Note: the PDK is modified. The flow below ran on ASAP7 with modified .lib files, in which the cells' delays, pin capacitances and power were randomly rescaled. The results are therefore not those of the original ASAP7. The other PDK files (.lef, .gds, wire RC) are unchanged.

--- src/rtl/and_if_if.sv ---
// and_if_if: operand/result handshake bundle for and_if (parity only with AND_IF_PARITY_EN)
interface and_if_if #(parameter int WIDTH = 4);
    logic             in_valid;
    logic             in_ready;
    logic [WIDTH-1:0] a;
    logic [WIDTH-1:0] b;
    logic [1:0]       op;
    logic             out_valid;
    logic             out_ready;
    logic [WIDTH-1:0] y;
    logic             zero;
`ifdef AND_IF_PARITY_EN
    logic             parity;
    modport master (output in_valid, a, b, op, out_ready,
                    input in_ready, out_valid, y, zero, parity);
    modport slave (input in_valid, a, b, op, out_ready,
                   output in_ready, out_valid, y, zero, parity);
`else
    modport master (output in_valid, a, b, op, out_ready,
                    input in_ready, out_valid, y, zero);
    modport slave (input in_valid, a, b, op, out_ready,
                   output in_ready, out_valid, y, zero);
`endif
endinterface

--- src/rtl/and_if.sv ---
// and_if: registered single-entry bitwise AND/OR/XOR/NAND unit; AND_IF_PARITY_EN adds a parity output
module and_if #(
    parameter int WIDTH = 4
) (
    input logic   clk,
    input logic   rst,
    and_if_if.slave bus
);
    logic [WIDTH-1:0] res;
    logic             in_fire;
    always_comb begin
        res = bus.op == 2'd0 ? bus.a & bus.b :
              bus.op == 2'd1 ? bus.a | bus.b :
              bus.op == 2'd2 ? bus.a ^ bus.b : ~(bus.a & bus.b);
    end
    assign bus.in_ready = !bus.out_valid || bus.out_ready;
    assign in_fire      = bus.in_valid && bus.in_ready;
    always_ff @(posedge clk) begin
        if (rst) begin
            bus.out_valid <= 1'b0;
            bus.y         <= '0;
            bus.zero      <= 1'b1;
        end else if (in_fire) begin
            bus.out_valid <= 1'b1;
            bus.y         <= res;
            bus.zero      <= res == '0;
        end else if (bus.out_ready) begin
            bus.out_valid <= 1'b0;
        end
    end
`ifdef AND_IF_PARITY_EN
    always_ff @(posedge clk) begin
        if (rst)
            bus.parity <= 1'b0;
        else if (in_fire)
            bus.parity <= ^res;
    end
`endif
endmodule

--- src/flat_wrapper.sv ---
// flat-port wrapper written by rule: the top's interface ports become plain ports
module and_if_flat 
#(
    parameter int WIDTH = 4
)
  (clk, rst, bus_in_valid, bus_a, bus_b, bus_op, bus_out_ready, bus_in_ready, bus_out_valid, bus_y, bus_zero);
  and_if_if #(.WIDTH(WIDTH)) bus_i ();
  input logic clk;
  input logic rst;
  input wire logic [$bits(bus_i.in_valid)-1:0] bus_in_valid;
  input wire logic [$bits(bus_i.a)-1:0] bus_a;
  input wire logic [$bits(bus_i.b)-1:0] bus_b;
  input wire logic [$bits(bus_i.op)-1:0] bus_op;
  input wire logic [$bits(bus_i.out_ready)-1:0] bus_out_ready;
  output wire logic [$bits(bus_i.in_ready)-1:0] bus_in_ready;
  output wire logic [$bits(bus_i.out_valid)-1:0] bus_out_valid;
  output wire logic [$bits(bus_i.y)-1:0] bus_y;
  output wire logic [$bits(bus_i.zero)-1:0] bus_zero;
  assign bus_i.in_valid = bus_in_valid;
  assign bus_i.a = bus_a;
  assign bus_i.b = bus_b;
  assign bus_i.op = bus_op;
  assign bus_i.out_ready = bus_out_ready;
  assign bus_in_ready = bus_i.in_ready;
  assign bus_out_valid = bus_i.out_valid;
  assign bus_y = bus_i.y;
  assign bus_zero = bus_i.zero;
  and_if #(.WIDTH(WIDTH)) u_core (.clk(clk), .rst(rst), .bus(bus_i));
endmodule
--- config.mk ---
export PLATFORM = asap7
export DESIGN_NAME = and_if_flat
export DESIGN_NICKNAME = d
export VERILOG_FILES = /design/src/rtl/and_if_if.sv /design/src/rtl/and_if.sv /design/src/flat_wrapper.sv
export SDC_FILE = /design/constraint.sdc
export NUM_CORES = 1
export LEC_CHECK = 0
export BUFFER_PORTS_ARGS = -buffer_cell BUFx4_ASAP7_75t_R
export CORE_AREA = 1 1 5.1 5.3
export CORNER = TC
export DETAILED_ROUTE_END_ITERATION = 6
export DIE_AREA = 0 0 6.1 6.3
export GPL_TIMING_DRIVEN = 1
export PLACE_DENSITY = 0.71
export SLEW_MARGIN = 20
export SYNTH_ARGS = -nofsm -noshare
export SYNTH_HDL_FRONTEND = slang
export SYNTH_SLANG_ARGS = --single-unit
export TC_NLDM_LIB_FILES = /design/modified/asap7sc7p5t_AO_RVT_TT_nldm_211120.lib /design/modified/asap7sc7p5t_INVBUF_RVT_TT_nldm_220122.lib /design/modified/asap7sc7p5t_OA_RVT_TT_nldm_211120.lib /design/modified/asap7sc7p5t_SIMPLE_RVT_TT_nldm_211120.lib /design/modified/asap7sc7p5t_SEQ_RVT_TT_nldm_220123.lib
--- constraint.sdc ---
# times in ps, capacitances in fF
create_clock -name clk -period 280 [get_ports clk]
set_input_delay 14 -clock clk [delete_from_list [all_inputs] [get_ports clk]]
set_output_delay 14 -clock clk [all_outputs]
set_load 1 [all_outputs]
--- asap7_excerpts/config.mk ---
# Some lines of asap7/config.mk
# A value set with ?= is a default, which the design's own settings replace.
export DONT_USE_CELLS          = *x1p*_ASAP7* *xp*_ASAP7*
export DONT_USE_CELLS          += SDF* ICG*
export MIN_ROUTING_LAYER       ?= M2
export MIN_CLK_ROUTING_LAYER   ?= M4
export MAX_ROUTING_LAYER       ?= M7
--- asap7_excerpts/tech.lef ---
# Some lines of asap7/lef/asap7_tech_1x_201209.lef
LAYER M1
  TYPE ROUTING ;
  DIRECTION VERTICAL ;
  PITCH 0.036 ;
  WIDTH 0.018 ;
END M1
LAYER M2
  TYPE ROUTING ;
  DIRECTION HORIZONTAL ;
  WIDTH 0.018 ;
  PITCH 0.045 0.036 ;
END M2
LAYER M3
  TYPE ROUTING ;
  DIRECTION VERTICAL ;
  PITCH 0.036 ;
  WIDTH 0.018 ;
END M3
LAYER M4
  TYPE ROUTING ;
  DIRECTION HORIZONTAL ;
  PITCH 0.048 ;
  WIDTH 0.024 ;
END M4
LAYER M5
  TYPE ROUTING ;
  DIRECTION VERTICAL ;
  PITCH 0.048 ;
  WIDTH 0.024 ;
END M5
LAYER M6
  TYPE ROUTING ;
  DIRECTION HORIZONTAL ;
  PITCH 0.064 ;
  WIDTH 0.032 ;
END M6
LAYER M7
  TYPE ROUTING ;
  DIRECTION VERTICAL ;
  PITCH 0.064 ;
  WIDTH 0.032 ;
  TYPE ROUTING ;
  DIRECTION VERTICAL ;
END M7
# Some lines of asap7/lef/asap7sc7p5t_28_R_1x_220121a.lef
SITE asap7sc7p5t
  CLASS CORE ;
  SIZE 0.054 BY 0.270 ;
END asap7sc7p5t
--- asap7_excerpts/setRC.tcl ---
# Some lines of asap7/setRC.tcl
# kohm/um and fF/um, for estimates until the routed wires are extracted.
set_layer_rc -layer M2 -resistance 4.62311E-02 -capacitance 1.84542E-01
set_layer_rc -layer M3 -resistance 3.63251E-02 -capacitance 1.53955E-01
set_layer_rc -layer M4 -resistance 2.03083E-02 -capacitance 1.89434E-01
set_layer_rc -layer M5 -resistance 1.93005E-02 -capacitance 1.71593E-01
set_layer_rc -layer M6 -resistance 1.18619E-02 -capacitance 1.76146E-01
set_layer_rc -layer M7 -resistance 1.25311E-02 -capacitance 1.47030E-01
set_wire_rc -signal -resistance 3.23151E-02 -capacitance 1.73323E-01
set_wire_rc -clock -resistance 5.13971E-02 -capacitance 1.44549E-01
--- asap7_excerpts/modified/cells.lib ---
/* modified .lib: these are not the original PDK's values */
/* Excerpt of the modified library that the flow read. It holds, for a selection of cell families,
   the type with the most total area after synthesis of the first run. Some cells of the worst setup
   path after layout of the first run are included. Delay tables are given for some arcs of that
   path, cut to the rows and columns near its slews and loads. The other tables are samples, cut to
   their first index points. All files have the units and conditions of the first. Everything else
   is left out. */
/* /design/modified/asap7sc7p5t_AO_RVT_TT_nldm_211120.lib (modified) */
library (asap7sc7p5t_AO_RVT_TT_nldm_211120) {
  delay_model : table_lookup;
  capacitive_load_unit (1,ff);
  leakage_power_unit : "1pW";
  time_unit : "1ps";
  voltage_unit : "1V";
  nom_voltage : 0.7;
  lu_table_template (delay_template_7x7_x1) {
    variable_1 : input_net_transition;
    variable_2 : total_output_net_capacitance;
  }
  cell (AO21x1_ASAP7_75t_R) {
    area : 0.08748;
    leakage_power () {
      value : 117.693;
    }
    pin (Y) {
      direction : output;
      function : "(A1 * A2) + (B)";
      timing () {
        related_pin : "A1";
        timing_sense : positive_unate;
        timing_type : combinational;
        cell_rise (delay_template_7x7_x1) {
          index_1 ("5, 10");
          index_2 ("0.72, 1.44, 2.88");
          values ( \
            "24.7379, 29.5933, 38.4161", \
            "26.3816, 31.2347, 40.0494" \
          );
        }
      }
    }
    pin (A1) {
      direction : input;
      capacitance : 0.594947;
    }
    pin (A2) {
      direction : input;
      capacitance : 0.609921;
    }
    pin (B) {
      direction : input;
      capacitance : 0.610689;
    }
  }
}
/* /design/modified/asap7sc7p5t_INVBUF_RVT_TT_nldm_220122.lib (modified) */
library (asap7sc7p5t_INVBUF_RVT_TT_nldm_211120) {
  lu_table_template (delay_template_7x7_x1) {
    variable_1 : input_net_transition;
    variable_2 : total_output_net_capacitance;
  }
  cell (BUFx3_ASAP7_75t_R) {
    area : 0.08748;
    leakage_power () {
      value : 245.563;
    }
    pin (Y) {
      direction : output;
      function : "A";
      timing () {
        related_pin : "A";
        timing_sense : positive_unate;
        timing_type : combinational;
        cell_rise (delay_template_7x7_x1) {
          index_1 ("5, 10, 20");
          index_2 ("1.44, 2.88, 5.76");
          values ( \
            "16.8695, 19.5173, 24.1607", \
            "18.8188, 21.4534, 26.094", \
            "22.4392, 25.0477, 29.6571" \
          );
        }
      }
    }
    pin (A) {
      direction : input;
      capacitance : 0.679957;
    }
  }
  cell (INVx1_ASAP7_75t_R) {
    area : 0.04374;
    leakage_power () {
      value : 52.6936;
    }
    pin (Y) {
      direction : output;
      function : "!A";
      timing () {
        related_pin : "A";
        timing_sense : negative_unate;
        timing_type : combinational;
        cell_rise (delay_template_7x7_x1) {
          index_1 ("5, 10, 20");
          index_2 ("0.72, 1.44");
          values ( \
            "7.94322, 11.3174", \
            "10.0043, 13.3583", \
            "13.3322, 17.5589" \
          );
        }
      }
    }
    pin (A) {
      direction : input;
      capacitance : 0.495942;
    }
  }
}
/* /design/modified/asap7sc7p5t_OA_RVT_TT_nldm_211120.lib (modified) */
library (asap7sc7p5t_OA_RVT_TT_nldm_211120) {
  lu_table_template (delay_template_7x7_x1) {
    variable_1 : input_net_transition;
    variable_2 : total_output_net_capacitance;
  }
  power_lut_template (power_template_7x7_x1) {
    variable_1 : input_transition_time;
    variable_2 : total_output_net_capacitance;
  }
  cell (OA211x2_ASAP7_75t_R) {
    area : 0.11664;
    leakage_power () {
      value : 156.862;
    }
    pin (Y) {
      direction : output;
      function : "(A1 * B * C) + (A2 * B * C)";
      internal_power () {
        related_pin : "C";
        when : "(!A1 * A2 * B)";
        rise_power (power_template_7x7_x1) {
          index_1 ("5, 10");
          index_2 ("1.44, 2.88, 5.76");
          values ( \
            "0.195223, 0.201635, 0.209828", \
            "0.193178, 0.199735, 0.208491" \
          );
        }
      }
    }
    pin (A1) {
      direction : input;
      capacitance : 0.405116;
    }
    pin (A2) {
      direction : input;
      capacitance : 0.429034;
    }
    pin (B) {
      direction : input;
      capacitance : 0.326864;
    }
    pin (C) {
      direction : input;
      capacitance : 0.335697;
    }
  }
  cell (OAI21x1_ASAP7_75t_R) {
    area : 0.11664;
    pin (Y) {
      direction : output;
      function : "(!A1 * !A2) + (!B)";
      timing () {
        related_pin : "A2";
        timing_sense : negative_unate;
        timing_type : combinational;
        cell_rise (delay_template_7x7_x1) {
          index_1 ("10, 20");
          index_2 ("0.72, 1.44, 2.88");
          values ( \
            "11.6909, 14.5349, 20.1832", \
            "14.1583, 17.2087, 22.8561" \
          );
        }
      }
    }
    pin (A1) {
      direction : input;
      capacitance : 0.923292;
    }
    pin (A2) {
      direction : input;
      capacitance : 0.790573;
    }
    pin (B) {
      direction : input;
      capacitance : 1.03807;
    }
  }
}
/* /design/modified/asap7sc7p5t_SIMPLE_RVT_TT_nldm_211120.lib (modified) */
library (asap7sc7p5t_SIMPLE_RVT_TT_nldm_211120) {
  lu_table_template (delay_template_7x7_x1) {
    variable_1 : input_net_transition;
    variable_2 : total_output_net_capacitance;
  }
  power_lut_template (power_template_7x7_x1) {
    variable_1 : input_transition_time;
    variable_2 : total_output_net_capacitance;
  }
  cell (AND2x2_ASAP7_75t_R) {
    area : 0.08748;
    leakage_power () {
      value : 154.28;
    }
    pin (Y) {
      direction : output;
      function : "(A * B)";
      timing () {
        related_pin : "A";
        timing_sense : positive_unate;
        timing_type : combinational;
        cell_rise (delay_template_7x7_x1) {
          index_1 ("5, 10, 20");
          index_2 ("1.44, 2.88, 5.76");
          values ( \
            "28.6475, 33.9301, 43.1081", \
            "30.4333, 35.6999, 44.9132", \
            "33.8367, 39.0943, 48.2841" \
          );
        }
      }
    }
    pin (A) {
      direction : input;
      capacitance : 0.468826;
    }
    pin (B) {
      direction : input;
      capacitance : 0.510532;
    }
  }
  cell (MAJx3_ASAP7_75t_R) {
    area : 0.1458;
    leakage_power () {
      value : 158.593;
    }
    pin (Y) {
      direction : output;
      function : "(A * B) + (A * C) + (B * C)";
      timing () {
        related_pin : "A";
        timing_sense : positive_unate;
        timing_type : combinational;
        cell_rise (delay_template_7x7_x1) {
          index_1 ("5, 10, 20");
          index_2 ("1.44, 2.88");
          values ( \
            "23.3959, 26.3871", \
            "24.8292, 27.817", \
            "28.0276, 31.0055" \
          );
        }
      }
    }
    pin (A) {
      direction : input;
      capacitance : 0.489555;
    }
    pin (B) {
      direction : input;
      capacitance : 0.925632;
    }
    pin (C) {
      direction : input;
      capacitance : 0.785996;
    }
  }
  cell (NAND2x1_ASAP7_75t_R) {
    area : 0.08748;
    pin (Y) {
      direction : output;
      function : "(!A) + (!B)";
      timing () {
        related_pin : "B";
        timing_sense : negative_unate;
        timing_type : combinational;
        cell_fall (delay_template_7x7_x1) {
          index_1 ("10, 20, 40");
          index_2 ("1.44, 2.88, 5.76");
          values ( \
            "13.3568, 18.7388, 29.5092", \
            "17.0414, 23.0694, 33.7813", \
            "21.969, 30.1172, 42.5811" \
          );
        }
      }
    }
    pin (A) {
      direction : input;
      capacitance : 0.841656;
    }
    pin (B) {
      direction : input;
      capacitance : 0.841781;
    }
  }
  cell (NAND3x1_ASAP7_75t_R) {
    area : 0.16038;
    leakage_power () {
      value : 128.685;
    }
    pin (Y) {
      direction : output;
      function : "(!A) + (!B) + (!C)";
    }
    pin (A) {
      direction : input;
      capacitance : 1.09954;
    }
    pin (B) {
      direction : input;
      capacitance : 1.07128;
    }
    pin (C) {
      direction : input;
      capacitance : 1.0268;
    }
  }
  cell (OR2x2_ASAP7_75t_R) {
    area : 0.08748;
    pin (Y) {
      direction : output;
      function : "(A) + (B)";
      timing () {
        related_pin : "A";
        timing_sense : positive_unate;
        timing_type : combinational;
        cell_rise (delay_template_7x7_x1) {
          index_1 ("20, 40");
          index_2 ("1.44, 2.88, 5.76, 11.52");
          values ( \
            "24.1125, 27.5262, 33.684, 45.4316", \
            "30.1388, 33.5911, 39.7596, 51.5294" \
          );
        }
      }
    }
    pin (A) {
      direction : input;
      capacitance : 0.552322;
    }
    pin (B) {
      direction : input;
      capacitance : 0.567633;
    }
  }
  cell (OR3x1_ASAP7_75t_R) {
    area : 0.08748;
    leakage_power () {
      value : 72.1141;
    }
    pin (Y) {
      direction : output;
      function : "(A) + (B) + (C)";
      timing () {
        related_pin : "A";
        timing_sense : positive_unate;
        timing_type : combinational;
        cell_fall (delay_template_7x7_x1) {
          index_1 ("40, 80");
          index_2 ("0.72, 1.44");
          values ( \
            "35.4794, 39.1842", \
            "43.7293, 47.5221" \
          );
        }
      }
      internal_power () {
        related_pin : "C";
        rise_power (power_template_7x7_x1) {
          index_1 ("5, 10, 20");
          index_2 ("0.72, 1.44, 2.88");
          values ( \
            "0.0975644, 0.101646, 0.105168", \
            "0.0939672, 0.0979733, 0.102134", \
            "0.090223, 0.0933555, 0.0967789" \
          );
        }
      }
    }
    pin (A) {
      direction : input;
      capacitance : 0.644745;
    }
    pin (B) {
      direction : input;
      capacitance : 0.602838;
    }
    pin (C) {
      direction : input;
      capacitance : 0.603149;
    }
  }
}
/* /design/modified/asap7sc7p5t_SEQ_RVT_TT_nldm_220123.lib (modified) */
library (asap7sc7p5t_SEQ_RVT_TT_nldm_220123) {
  lu_table_template (delay_template_7x7) {
    variable_1 : input_net_transition;
    variable_2 : total_output_net_capacitance;
  }
  power_lut_template (passive_power_template_7x1) {
    variable_1 : input_transition_time;
  }
  cell (DFFHQNx1_ASAP7_75t_R) {
    area : 0.2916;
    leakage_power () {
      value : 176.897;
    }
    pin (QN) {
      direction : output;
      function : "IQN";
      timing () {
        related_pin : "CLK";
        timing_sense : non_unate;
        timing_type : rising_edge;
        cell_rise (delay_template_7x7) {
          index_1 ("5, 10, 20");
          index_2 ("0.72, 1.44");
          values ( \
            "46.8856, 51.7585", \
            "48.6113, 53.4897", \
            "51.8696, 56.7494" \
          );
        }
      }
    }
    pin (CLK) {
      direction : input;
      capacitance : 0.545946;
      internal_power () {
        when : "(!D * !QN)";
        fall_power (passive_power_template_7x1) {
          index_1 ("5, 10, 20");
          values ( \
            "0.608267, 0.604629, 0.598376" \
          );
        }
      }
    }
    pin (D) {
      direction : input;
      capacitance : 0.642645;
    }
    ff (IQN,IQNN) {
      clocked_on : "CLK";
      next_state : "!D";
    }
  }
}
(results with the modified .lib)
# The excerpt's cells in the synthesized netlist of the first run
synth_cells_by_type:
  columns: ["cell", "count", "area_um2"]
  rows:
  - ["DFFHQNx1", 6, 1.750]
  - ["OA211x2", 10, 1.166]
  - ["OR3x1", 8, 0.700]
  - ["NAND3x1", 4, 0.642]
  - ["AO21x1", 5, 0.437]
  - ["MAJx3", 3, 0.437]
  - ["BUFx3", 4, 0.350]
  - ["INVx1", 8, 0.350]
  - ["NAND2x1", 2, 0.175]
  - ["OR2x2", 2, 0.175]
  - ["OAI21x1", 1, 0.117]
  - ["AND2x2", 1, 0.087]
  - ["types not in the excerpt (8)", 10, 1.123]
  - ["all cells", 64, 7.509]

# Cell delays on the worst setup path of the routed design of the first run
# With extracted wires. A load is pins plus wire; the timer also models wire resistance, so a delay can differ from the table's value at that load.
layout_launch:
  path_type: "register to register"
  launch_clock_arrival_ps: 39.9
layout_path_arcs:
  columns: ["cell", "arc", "edges", "wire_delay_in_ps", "input_transition_ps", "fanout", "load_fF", "arc_delay_ps", "out_arrival_ps"]
  rows:
  - ["DFFHQNx1", "CLK->QN", "rise->rise", 0.0, 14.4, 2, 1.14, 52.9, 92.8]
  - ["OR2x2", "A->Y", "rise->rise", 0.0, 21.6, 7, 5.53, 33.5, 126.3]
  - ["NAND2x1", "B->Y", "rise->fall", 0.5, 29.5, 6, 3.83, 30.1, 156.8]
  - ["OR3x1", "A->Y", "fall->fall", 0.4, 40.7, 1, 0.94, 36.7, 193.9]
  - ["OAI21x1", "A2->Y", "fall->rise", 0.1, 14.2, 1, 0.72, 12.7, 206.7]
layout_path_end:
  arrival_ps: 206.8
  required_time_ps: 307.5
  setup_slack_ps: 100.8

(results with the modified .lib)
==> metrics.md, run 1 <==
| Metric | Value |
|---|---|
| Initial Utilization | `45.8%` |
| Cell internal pwr | `0.0529 mW` |
| Vias in the first global route | `593` |
| Share of layout cells above drive strength 1 | `53.8%` |
| Clock network power share | `23.0%` |
| Ys async rst share | `0%` |
| Max Clk Rate | `5580 MHz` |
| Peak supply drop | `1.84 mV` |
| Port bufs | `20` |
| Mapped Area | `7.51 sq um` |
| Post-route ant nets | `0` |
| Register area | `1.75 sq um` |
| Max clock buf depth | `2` |
| FP Rows | `15` |
| Postcts setup bufs | `0` |
| Ant diodes | `0` |
| Worst-path maximum fanout | `7` |
| Setup tns final | `0 ps` |
| 1st-iter DRT viols | `11` |
| Syn_area_per_cell | `0.117 sq um` |
| Crit share post-route | `64.0%` |
| Final setup vio count | `0` |
| Cells after Synth | `64` |
| CP Buf/Inv Count | `0` |
| RSZ-0062 raised after global routing | `false` |
| NetSw | `0.0212 mW` |
| # clock sinks | `6` |
| Syn-to-layout area delta | `32.6%` |
| Syn_nets | `78` |
| Synthesized flop and latch total | `6` |
| Clock latency at the later pin of the worst-skew pair | `40 ps` |
| Die Wd | `6.10 um` |
| CP arrival | `207 ps` |
| First-pass GRT wire length | `208 um` |
| RePlAce Congestion | `0.460` |
| Pwr Density | `7440 nW/um^2` |
| Die area | `38.4 sq um` |
| Worst setup path class | `register to register` |
| Layout Skew | `1.74 ps` |
| Sequential power share | `40.6%` |
| Final Hold Fails | `0` |
| Commonest non-fill, non-tap cell in the layout | `BUFx4` |
| Vias per cell | `5.28` |
| CTS clk-pin slew, worst paths | `14 ps` |
| Relative slew slack | `83.2%` |
| Highest-delay cell along the critical path | `DFFHQNx1` |
| Commonest cells after routing, fill and taps aside | `20 x BUFx4, 10 x OA211x2, 8 x INVx1, 8 x OR3x1, 6 x DFFHQNx1` |
| Static Leak | `7.98 nW` |
| CTS buffer count | `3` |
| Gate power share | `36.5%` |
| Max cap viols | `0` |
| FILL cells | `105` |
| Core box area | `16.4 sq um` |
| Distinct cells, synth | `20` |
| Startpoint type of the worst setup path | `register` |
| Routed WL | `125 um` |
| DR pass1 iterations | `2` |
| CTS tree | `done` |
| Sw Ratio | `28.6%` |
| Worst Hold Class | `primary input to register` |
| DRC Markers | `0` |
| Final WS setup | `101 ps` |
| Slew Limit Fails | `0` |
| Critical Path RT | `308 ps` |
| GRT Total Usage | `4.25%` |
| Wire per inst | `1.14 um` |
| Tmin final | `179 ps` |
| Multi-input gate area | `4.65 sq um` |
| YS warnings | `1` |
| Top delay family on crit path | `simple AND/OR/NAND/NOR gates` |
| Io pins | `21` |
| Post-synthesis sequential area ratio | `23.3%` |
| Via Count | `581` |
| Worst-Margin Slew | `53.9 ps` |
| Crit-path cells | `OR2x2 > NAND2x1 > OR3x1 > OAI21x1` |
| Total grt overflow | `0` |
| Root buffer cell | `BUFx2` |
| Nets | `96` |
| DIE HEIGHT | `6.30 um` |
| Main flop type after synthesis | `DFFHQNx1` |
| Largest net degree at the start of global routing | `16` |
| # H-tree levels | `1` |
| Critical path capture point type | `register` |
| Final HPWL DP | `107 um` |
| Crit-path max cell delay | `53 ps` |
| Status | `completed` |
| Pre-CTS setup slack | `87.1 ps` |
| Fin Hold WS | `15.4 ps` |
## power groups by stage
stage,combinational [mW],sequential (mW),clock (mW)
2_1_floorplan,0.0194,0.0307,0
3_3_place_gp,0.0268,0.0307,0
3_5_place_dp,0.0270,0.0308,0
4_1_cts,0.0272,0.0300,0.0174
5_1_grt,0.0284,0.0301,0.0186
6_report,0.0270,0.0300,0.0170
## registers in the layout, summed over array words and instances, names as in the netlist
| name | count |
|---|---|
| u_core.bus.y | 4 |
| u_core.bus.out_valid | 1 |
| u_core.bus.zero | 1 |
## routing by layer
metal	routed length, um	global-route usage, %	part of all wire (%)
M6	0	0	0
M3	56	7.97	45
M7	0	0	0
M5	8	3.37	6.4
M4	20	2.75	16
M2	39	6.97	31
## cell families after synthesis
| kind of cell | after synthesis | share of synthesized area (%) |
|---|---|---|
| adders and majority gates | 4 | 7.57 |
| buffers and inverters | 16 | 14.8 |
| and+or+nand+nor | 18 | 25.0 |
| DFF | 6 | 23.3 |
| AOI/OAI and AO/OA | 20 | 29.3 |
## synthesized netlist by cell type, drive strengths merged, types with 2 or more instances
| cell | n | area, sq um |
|---|---|---|
| DFFHQN | 6 | 1.75 |
| MAJ | 4 | 0.569 |
| AO21 | 5 | 0.437 |
| INV | 8 | 0.350 |
| BUF | 8 | 0.758 |
| OR2 | 2 | 0.175 |
| OA211 | 10 | 1.17 |
| OR3 | 8 | 0.700 |
| AOI21 | 2 | 0.233 |
| NAND3 | 4 | 0.642 |
| NAND2 | 2 | 0.175 |
## repair_timing
action | 4_1_cts | 5_1_grt
gates resized for setup | 0 | 0
endpoints found under the hold margin | 1 | 0
hold buffers | 1 | 0
## layout make-up
class | count | share of cell area (%)
well taps | 30 | 8.78
repair buffers | 21 | 21.2
multi-input cells | 42 | 46.7
flip-flops and latches | 6 | 17.6
inverters | 8 | 3.51
clock buffers | 3 | 2.20
## worst paths after layout
check | from | to | slack [ps] | cells after the start
setup reg to reg | u_core.bus.out_valid | u_core.bus.zero | 101 | 4
setup / recovery | u_core.bus.out_valid | u_core.bus.zero | 101 | 4
hold / removal | rst | u_core.bus.out_valid | 15 | 3
hold reg to reg | u_core.bus.zero | u_core.bus.zero | 76 | 3
## tightest hold or removal path, stage by stage
cell and delay (ps):
BUFx2 15, BUFx4 26, AOI21x1 13
## per-stage QoR
stage	cells	area (sq um)	util, %	total power [mW]
global placement	106	9.67	58.9	0.0575
floorplan	64	7.51	-	0.0501
CTS	110	9.96	60.7	0.0747
global route	110	9.96	60.7	0.0770
detailed placement	106	9.67	58.9	0.0578
finish	110	9.96	60.7	0.0740
No activity file was read; power rests on OpenSTA's default activity.
==> run 2: changes to the inputs <==
--- a/config.mk
+++ b/config.mk
@@ -6,10 +6,9 @@
 export NUM_CORES = 1
 export LEC_CHECK = 0
 export BUFFER_PORTS_ARGS = -buffer_cell BUFx4_ASAP7_75t_R
-export CORE_AREA = 1 1 5.1 5.3
+export CORE_UTILIZATION = 44
 export CORNER = TC
 export DETAILED_ROUTE_END_ITERATION = 6
-export DIE_AREA = 0 0 6.1 6.3
 export GPL_TIMING_DRIVEN = 1
 export PLACE_DENSITY = 0.71
 export SLEW_MARGIN = 20
==> constraint.sdc (replaced) <==
# times in ps, capacitances in fF
create_clock -name clk -period 150 [get_ports clk]
set_input_delay 7.5 -clock clk [delete_from_list [all_inputs] [get_ports clk]]
set_output_delay 7.5 -clock clk [all_outputs]
set_load 1 [all_outputs]
(results with the modified .lib)
==> metrics.md, run 2 (same netlist as run 1, synthesis figures left out) <==
| Metric | Value |
|---|---|
| Syn-to-layout area delta | `42.1%` |
| Worst-path maximum fanout | `7 (unchanged)` |
| DR WL M4 | `17 um (-15%)` |
| Max cap viols | `0 (unchanged)` |
| CTS buffer count | `3 (unchanged)` |
| CP arrival | `200 ps (-6 ps)` |
| 1st-iter DRT viols | `7 (-4)` |
| Core box area | `16.6 sq um (+1.3%)` |
| Final Hold Fails | `0 (unchanged)` |
| RSZ-0062 raised after global routing | `true` |
| WL M2 | `41 um (+5.1%)` |
| Top delay family on crit path | `compound AO/OA/AOI/OAI gates` |
| Pwr Density | `13400 nW/um^2 (+80%)` |
| Commonest non-fill, non-tap cell in the layout | `BUFx4` |
| Worst setup path class | `register to register` |
| M3 wire length | `59 um (+5.4%)` |
| Total grt overflow | `0 (unchanged)` |
| Via Count | `601 (+3.4%)` |
| Final HPWL DP | `113 um (+5.6%)` |
| Critical path capture point type | `register` |
| Relative slew slack | `89.5% (+6.3 points)` |
| # clock sinks | `6 (unchanged)` |
| Slew Limit Fails | `0 (unchanged)` |
| First-pass GRT wire length | `221 um (+6.3%)` |
| FP Rows | `15 (unchanged)` |
| Commonest cells after routing, fill and taps aside | `18 x BUFx4, 10 x OA211x2, 8 x OR3x1, 7 x INVx1` |
| CTS tree | `done` |
| Reg with most FFs | `u_core.bus.y` |
| CP Buf/Inv Count | `0 (unchanged)` |
| Vias in the first global route | `599 (+1.0%)` |
| Die Wd | `6.13 um (+0.51%)` |
| CTS clk-pin slew, worst paths | `15 ps (about the same)` |
| Critical Path RT | `186 ps (-121 ps)` |
| Sequential power share | `39.4% (-1.2 points)` |
| Peak supply drop | `3.68 mV (+100%)` |
| Worst-Margin Slew | `33.7 ps (-20.2 ps)` |
| GRT Total Usage | `4.88% (+0.62 points)` |
| Root buffer cell | `BUFx2` |
| Startpoint type of the worst setup path | `register` |
| R2R Setup Slk | `-14 ps (-115 ps)` |
| Largest regs | `u_core.bus.y: 4 flops, u_core.bus.out_valid: 1 flops, u_core.bus.zero: 1 flops` |
| Worst Hold Class | `primary input to register` |
| Routed WL | `128 um (+2.4%)` |
| Status | `complete, but fails checks` |
| Wire per inst | `1.10 um (-2.9%)` |
| Post-route ant nets | `0 (unchanged)` |
| Share of layout cells above drive strength 1 | `59.3% (+5.6 points)` |
| Tmin final | `164 ps (-15.4 ps)` |
| Fin Hold WS | `9.53 ps (-5.84 ps)` |
| Clock latency at the later pin of the worst-skew pair | `40 ps (about the same)` |
| # H-tree levels | `1 (unchanged)` |
| Max clock buf depth | `2 (unchanged)` |
| Io pins | `21 (unchanged)` |
| Layout Skew | `1.76 ps (+0.0145 ps)` |
| Highest-delay cell along the critical path | `DFFHQNx1` |
| Max FFs per register | `4 (unchanged)` |
| Port bufs | `20 (unchanged)` |
| Crit-path max cell delay | `55 ps (+2 ps)` |
| Final WS setup | `-13.8 ps (-115 ps)` |
| Crit share post-route | `109% (+45 points)` |
| Gate power share | `38.2% (+1.7 points)` |
| DIE HEIGHT | `6.13 um (-2.7%)` |
| Pre-CTS setup slack | `-34.0 ps (-121 ps)` |
| Crit-path cells | `OR2x6 > AO21x1 > OA211x2` |
| RePlAce Congestion | `0.463 (+0.65%)` |
| Violated checks | `setup timing` |
| Sw Ratio | `28.8% (+0.24 points)` |
| Initial Utilization | `45.2% (-0.60 points)` |
| Final setup vio count | `6 (+6)` |
| DR pass1 iterations | `2 (unchanged)` |
| Die area | `37.6 sq um (-2.2%)` |
| DRC Markers | `0 (unchanged)` |
| Max Clk Rate | `6100 MHz (+9.4%)` |
| Largest net degree at the start of global routing | `14 (-2)` |
| Cell internal pwr | `0.102 mW (+92%)` |
| Ant diodes | `0 (unchanged)` |
| Vias per cell | `5.18 (-1.9%)` |
| Static Leak | `9.06 nW (+14%)` |
| Clock network power share | `22.3% (-0.7 points)` |
| Nets | `102 (+6.3%)` |
| NetSw | `0.0412 mW (+94%)` |
run 2: worst paths after layout:
| path | startpoint | end | cells past startpoint |
|---|---|---|---|
| max | u_core.bus.out_valid | u_core.bus.y[1] | 3 |
| min | rst | u_core.bus.out_valid | 3 |
| max reg2reg | u_core.bus.out_valid | u_core.bus.y[1] | 3 |
| min reg2reg | u_core.bus.zero | u_core.bus.zero | 3 |
run 2: worst min-delay path: cells and delay by family:
kind	cells	cell delay, ps
buffers and inverters	2	40
AO/OA/AOI/OAI	1	13
run 2: power groups by stage:
stage               sequential (mW)  combinational, mW  clock, mW
CTS                          0.0562             0.0549     0.0323
global route                 0.0564             0.0571     0.0349
global placement             0.0574             0.0532          0
floorplan                    0.0573             0.0370          0
detailed placement           0.0575             0.0537          0
finish                       0.0563             0.0546     0.0319
run 2: layout make-up:
cell class              instances  area, sq um
flip-flops and latches          6         1.75
repair buffers                 27         2.67
clock buffers                   3        0.219
inverters                       8        0.365
fillers                       103         5.95
well taps                      30        0.875
multi-input cells              42         4.80
run 2: timing repair:
action,4_1_cts,5_1_grt
hold buffers,1,0
endpoints found under the hold margin,1,0
resized for setup,2,2
endpoints found under the setup margin,6,8
pin swaps,5,2
setup buffers,0,0
run 2: metrics by stage:
step | cells | TNS (ps) | utilization (%) | area [sq um] | total power [mW]
global route | 116 | -101 | 64.2 | 10.7 | 0.148
CTS | 116 | -78.2 | 64.0 | 10.6 | 0.143
global placement | 112 | -106 | 61.7 | 10.2 | 0.111
floorplan | 64 | -164 | - | 7.65 | 0.0944
detailed placement | 112 | -111 | 61.7 | 10.2 | 0.111
finish | 116 | -77.3 | 64.2 | 10.7 | 0.143
run 2: layer usage:
| layer | global-route usage [%] | share of wire, % | up-vias |
|---|---|---|---|
| M7 | 0 | 0 | - |
| M6 | 0 | 0 | 0 |
| M5 | 4.37 | 7.8 | 0 |
| M4 | 2.72 | 13 | 9 |
| M3 | 9.17 | 46 | 26 |
| M2 | 8.09 | 32 | 297 |
| M1 | - | - | 269 |
==> run 3: changes to the inputs <==
--- a/config.mk
+++ b/config.mk
@@ -11,6 +11,7 @@
 export DETAILED_ROUTE_END_ITERATION = 6
 export GPL_TIMING_DRIVEN = 1
 export PLACE_DENSITY = 0.71
+export SKIP_CTS_REPAIR_TIMING = 1
 export SLEW_MARGIN = 20
 export SYNTH_ARGS = -nofsm -noshare
 export SYNTH_HDL_FRONTEND = slang
(results with the modified .lib)
==> metrics.md, run 3 (same netlist as run 1, synthesis figures left out) <==
| Metric | Value |
|---|---|
| RePlAce Congestion | `0.463 (unchanged)` |
| Relative slew slack | `89.5% (about the same)` |
| Routed WL | `130 um (+1.6%)` |
| FP Rows | `15 (unchanged)` |
| Max Clk Rate | `6080 MHz (-0.44%)` |
| Worst-path maximum fanout | `7 (unchanged)` |
| Register area | `1.75 sq um (unchanged)` |
| Crit share post-route | `110% (+0.49 points)` |
| Die area | `37.6 sq um (unchanged)` |
| Core box area | `16.6 sq um (unchanged)` |
| DIE HEIGHT | `6.13 um (unchanged)` |
| Startpoint type of the worst setup path | `register` |
| Largest net degree at the start of global routing | `14 (unchanged)` |
| Worst-Margin Slew | `33.7 ps (+0.0521 ps)` |
| Critical path capture point type | `register` |
| Status | `complete, but fails checks` |
| DRC Markers | `0 (unchanged)` |
| GRT Total Usage | `4.88% (unchanged)` |
| # clock sinks | `6 (unchanged)` |
| Worst Hold Class | `primary input to register` |
| Commonest cells after routing, fill and taps aside | `18 x BUFx4, 10 x OA211x2, 8 x OR3x1, 7 x INVx1` |
| Initial Utilization | `45.2% (unchanged)` |
| Final HPWL DP | `113 um (unchanged)` |
| Final Power | `0.143 mW (about the same)` |
| Peak supply drop | `3.68 mV (about the same)` |
| Worst setup path class | `register to register` |
| Root buffer cell | `BUFx2` |
| Pwr Density | `13400 nW/um^2 (about the same)` |
| CP arrival | `199 ps (about the same)` |
| DR pass1 iterations | `2 (unchanged)` |
| CTS clk-pin slew, worst paths | `15 ps (about the same)` |
| # H-tree levels | `1 (unchanged)` |
| Tmin final | `165 ps (+0.731 ps)` |
| Reg with most FFs | `u_core.bus.y` |
| 1st-iter DRT viols | `8 (+1)` |
| Max FFs per register | `4 (unchanged)` |
| Vias in the first global route | `601 (+0.33%)` |
| Max clock buf depth | `2 (unchanged)` |
| Via Count | `607 (+1.0%)` |
| Clock latency at the later pin of the worst-skew pair | `40 ps (about the same)` |
| Wire per inst | `1.12 um (+1.6%)` |
| Io pins | `21 (unchanged)` |
| Violated checks | `setup timing` |
| Die Wd | `6.13 um (unchanged)` |
| Fin util | `64.2% (unchanged)` |
| Total grt overflow | `0 (unchanged)` |
| CTS tree | `done` |
| Share of layout cells above drive strength 1 | `59.3% (unchanged)` |
| Commonest non-fill, non-tap cell in the layout | `BUFx4` |
| Slew Limit Fails | `0 (unchanged)` |
| Final setup vio count | `6 (unchanged)` |
| Final Hold Fails | `0 (unchanged)` |
| Final WS setup | `-14.6 ps (-0.731 ps)` |
| Ant diodes | `0 (unchanged)` |
| Vias per cell | `5.23 (+1.0%)` |
| Port bufs | `20 (unchanged)` |
| FILL cells | `103 (unchanged)` |
| Nets | `102 (unchanged)` |
| Layout Skew | `1.75 ps (-0.00128 ps)` |
| Static Leak | `9.06 nW (about the same)` |
| First-pass GRT wire length | `221 um (unchanged)` |
| RSZ-0062 raised after global routing | `true` |
| Max cap viols | `0 (unchanged)` |
| Multi-input gate area | `4.80 sq um (unchanged)` |
| Syn-to-layout area delta | `42.1% (unchanged)` |
| Post-route ant nets | `0 (unchanged)` |
| Setup tns final | `-76.4 ps (+0.898 ps)` |
| Critical Path RT | `185 ps (-2 ps)` |
| Largest regs | `u_core.bus.y: 4 flops, u_core.bus.out_valid: 1 flops, u_core.bus.zero: 1 flops` |
| CTS buffer count | `3 (unchanged)` |
run 3: cell counts in the layout (fill, tap and decap cells not counted):
Identical to the previous run, type by type.
run 3: final cells by class:
class	instances	area share [%]
inverter	8	3.42
tap	30	8.20
sequential	6	16.4
clock buffer	3	2.05
multi-input combinational	42	44.9
timing repair buffer	27	25.0
run 3: per-layer routing:
metal,up-vias,GRT usage [%],wire length [um]
M7,-,0,0
M6,0,0,0
M5,0,4.37,10
M4,9,2.60,17
M3,26,8.90,59
M2,303,8.52,43
M1,269,-,-
run 3: worst max-delay path, stage by stage (launching register included):
cell and delay, ps:
DFFHQNx1 55, OR2x6 35, AO21x1 33, OA211x2 36
run 3: worst paths after layout:
check / cells past startpoint / slack (ps) / end / startpoint
max: 3 / -15 / u_core.bus.y[2] / u_core.bus.out_valid
min: 3 / 10 / u_core.bus.out_valid / rst
max reg2reg: 3 / -15 / u_core.bus.y[2] / u_core.bus.out_valid
min reg2reg: 3 / 74 / u_core.bus.zero / u_core.bus.zero
run 3: where the power goes:
group / switching, mW / internal (mW) / leakage [nW]
clock: 0.0175 / 0.0144 / 0.246
combinational: 0.0226 / 0.0321 / 7.77
sequential: 0.00119 / 0.0551 / 1.05
run 3: stage by stage:
step	hold WS, ps	setup WS (ps)	instances	instance area [sq um]
6_report	9.71	-14.6	116	10.7
3_5_place_dp	36.1	-34.0	112	10.2
4_1_cts	-8.53	-23.5	115	10.5
5_1_grt	7.72	-19.4	116	10.7
2_1_floorplan	5.05	-36.3	64	7.65
3_3_place_gp	35.1	-31.4	112	10.2
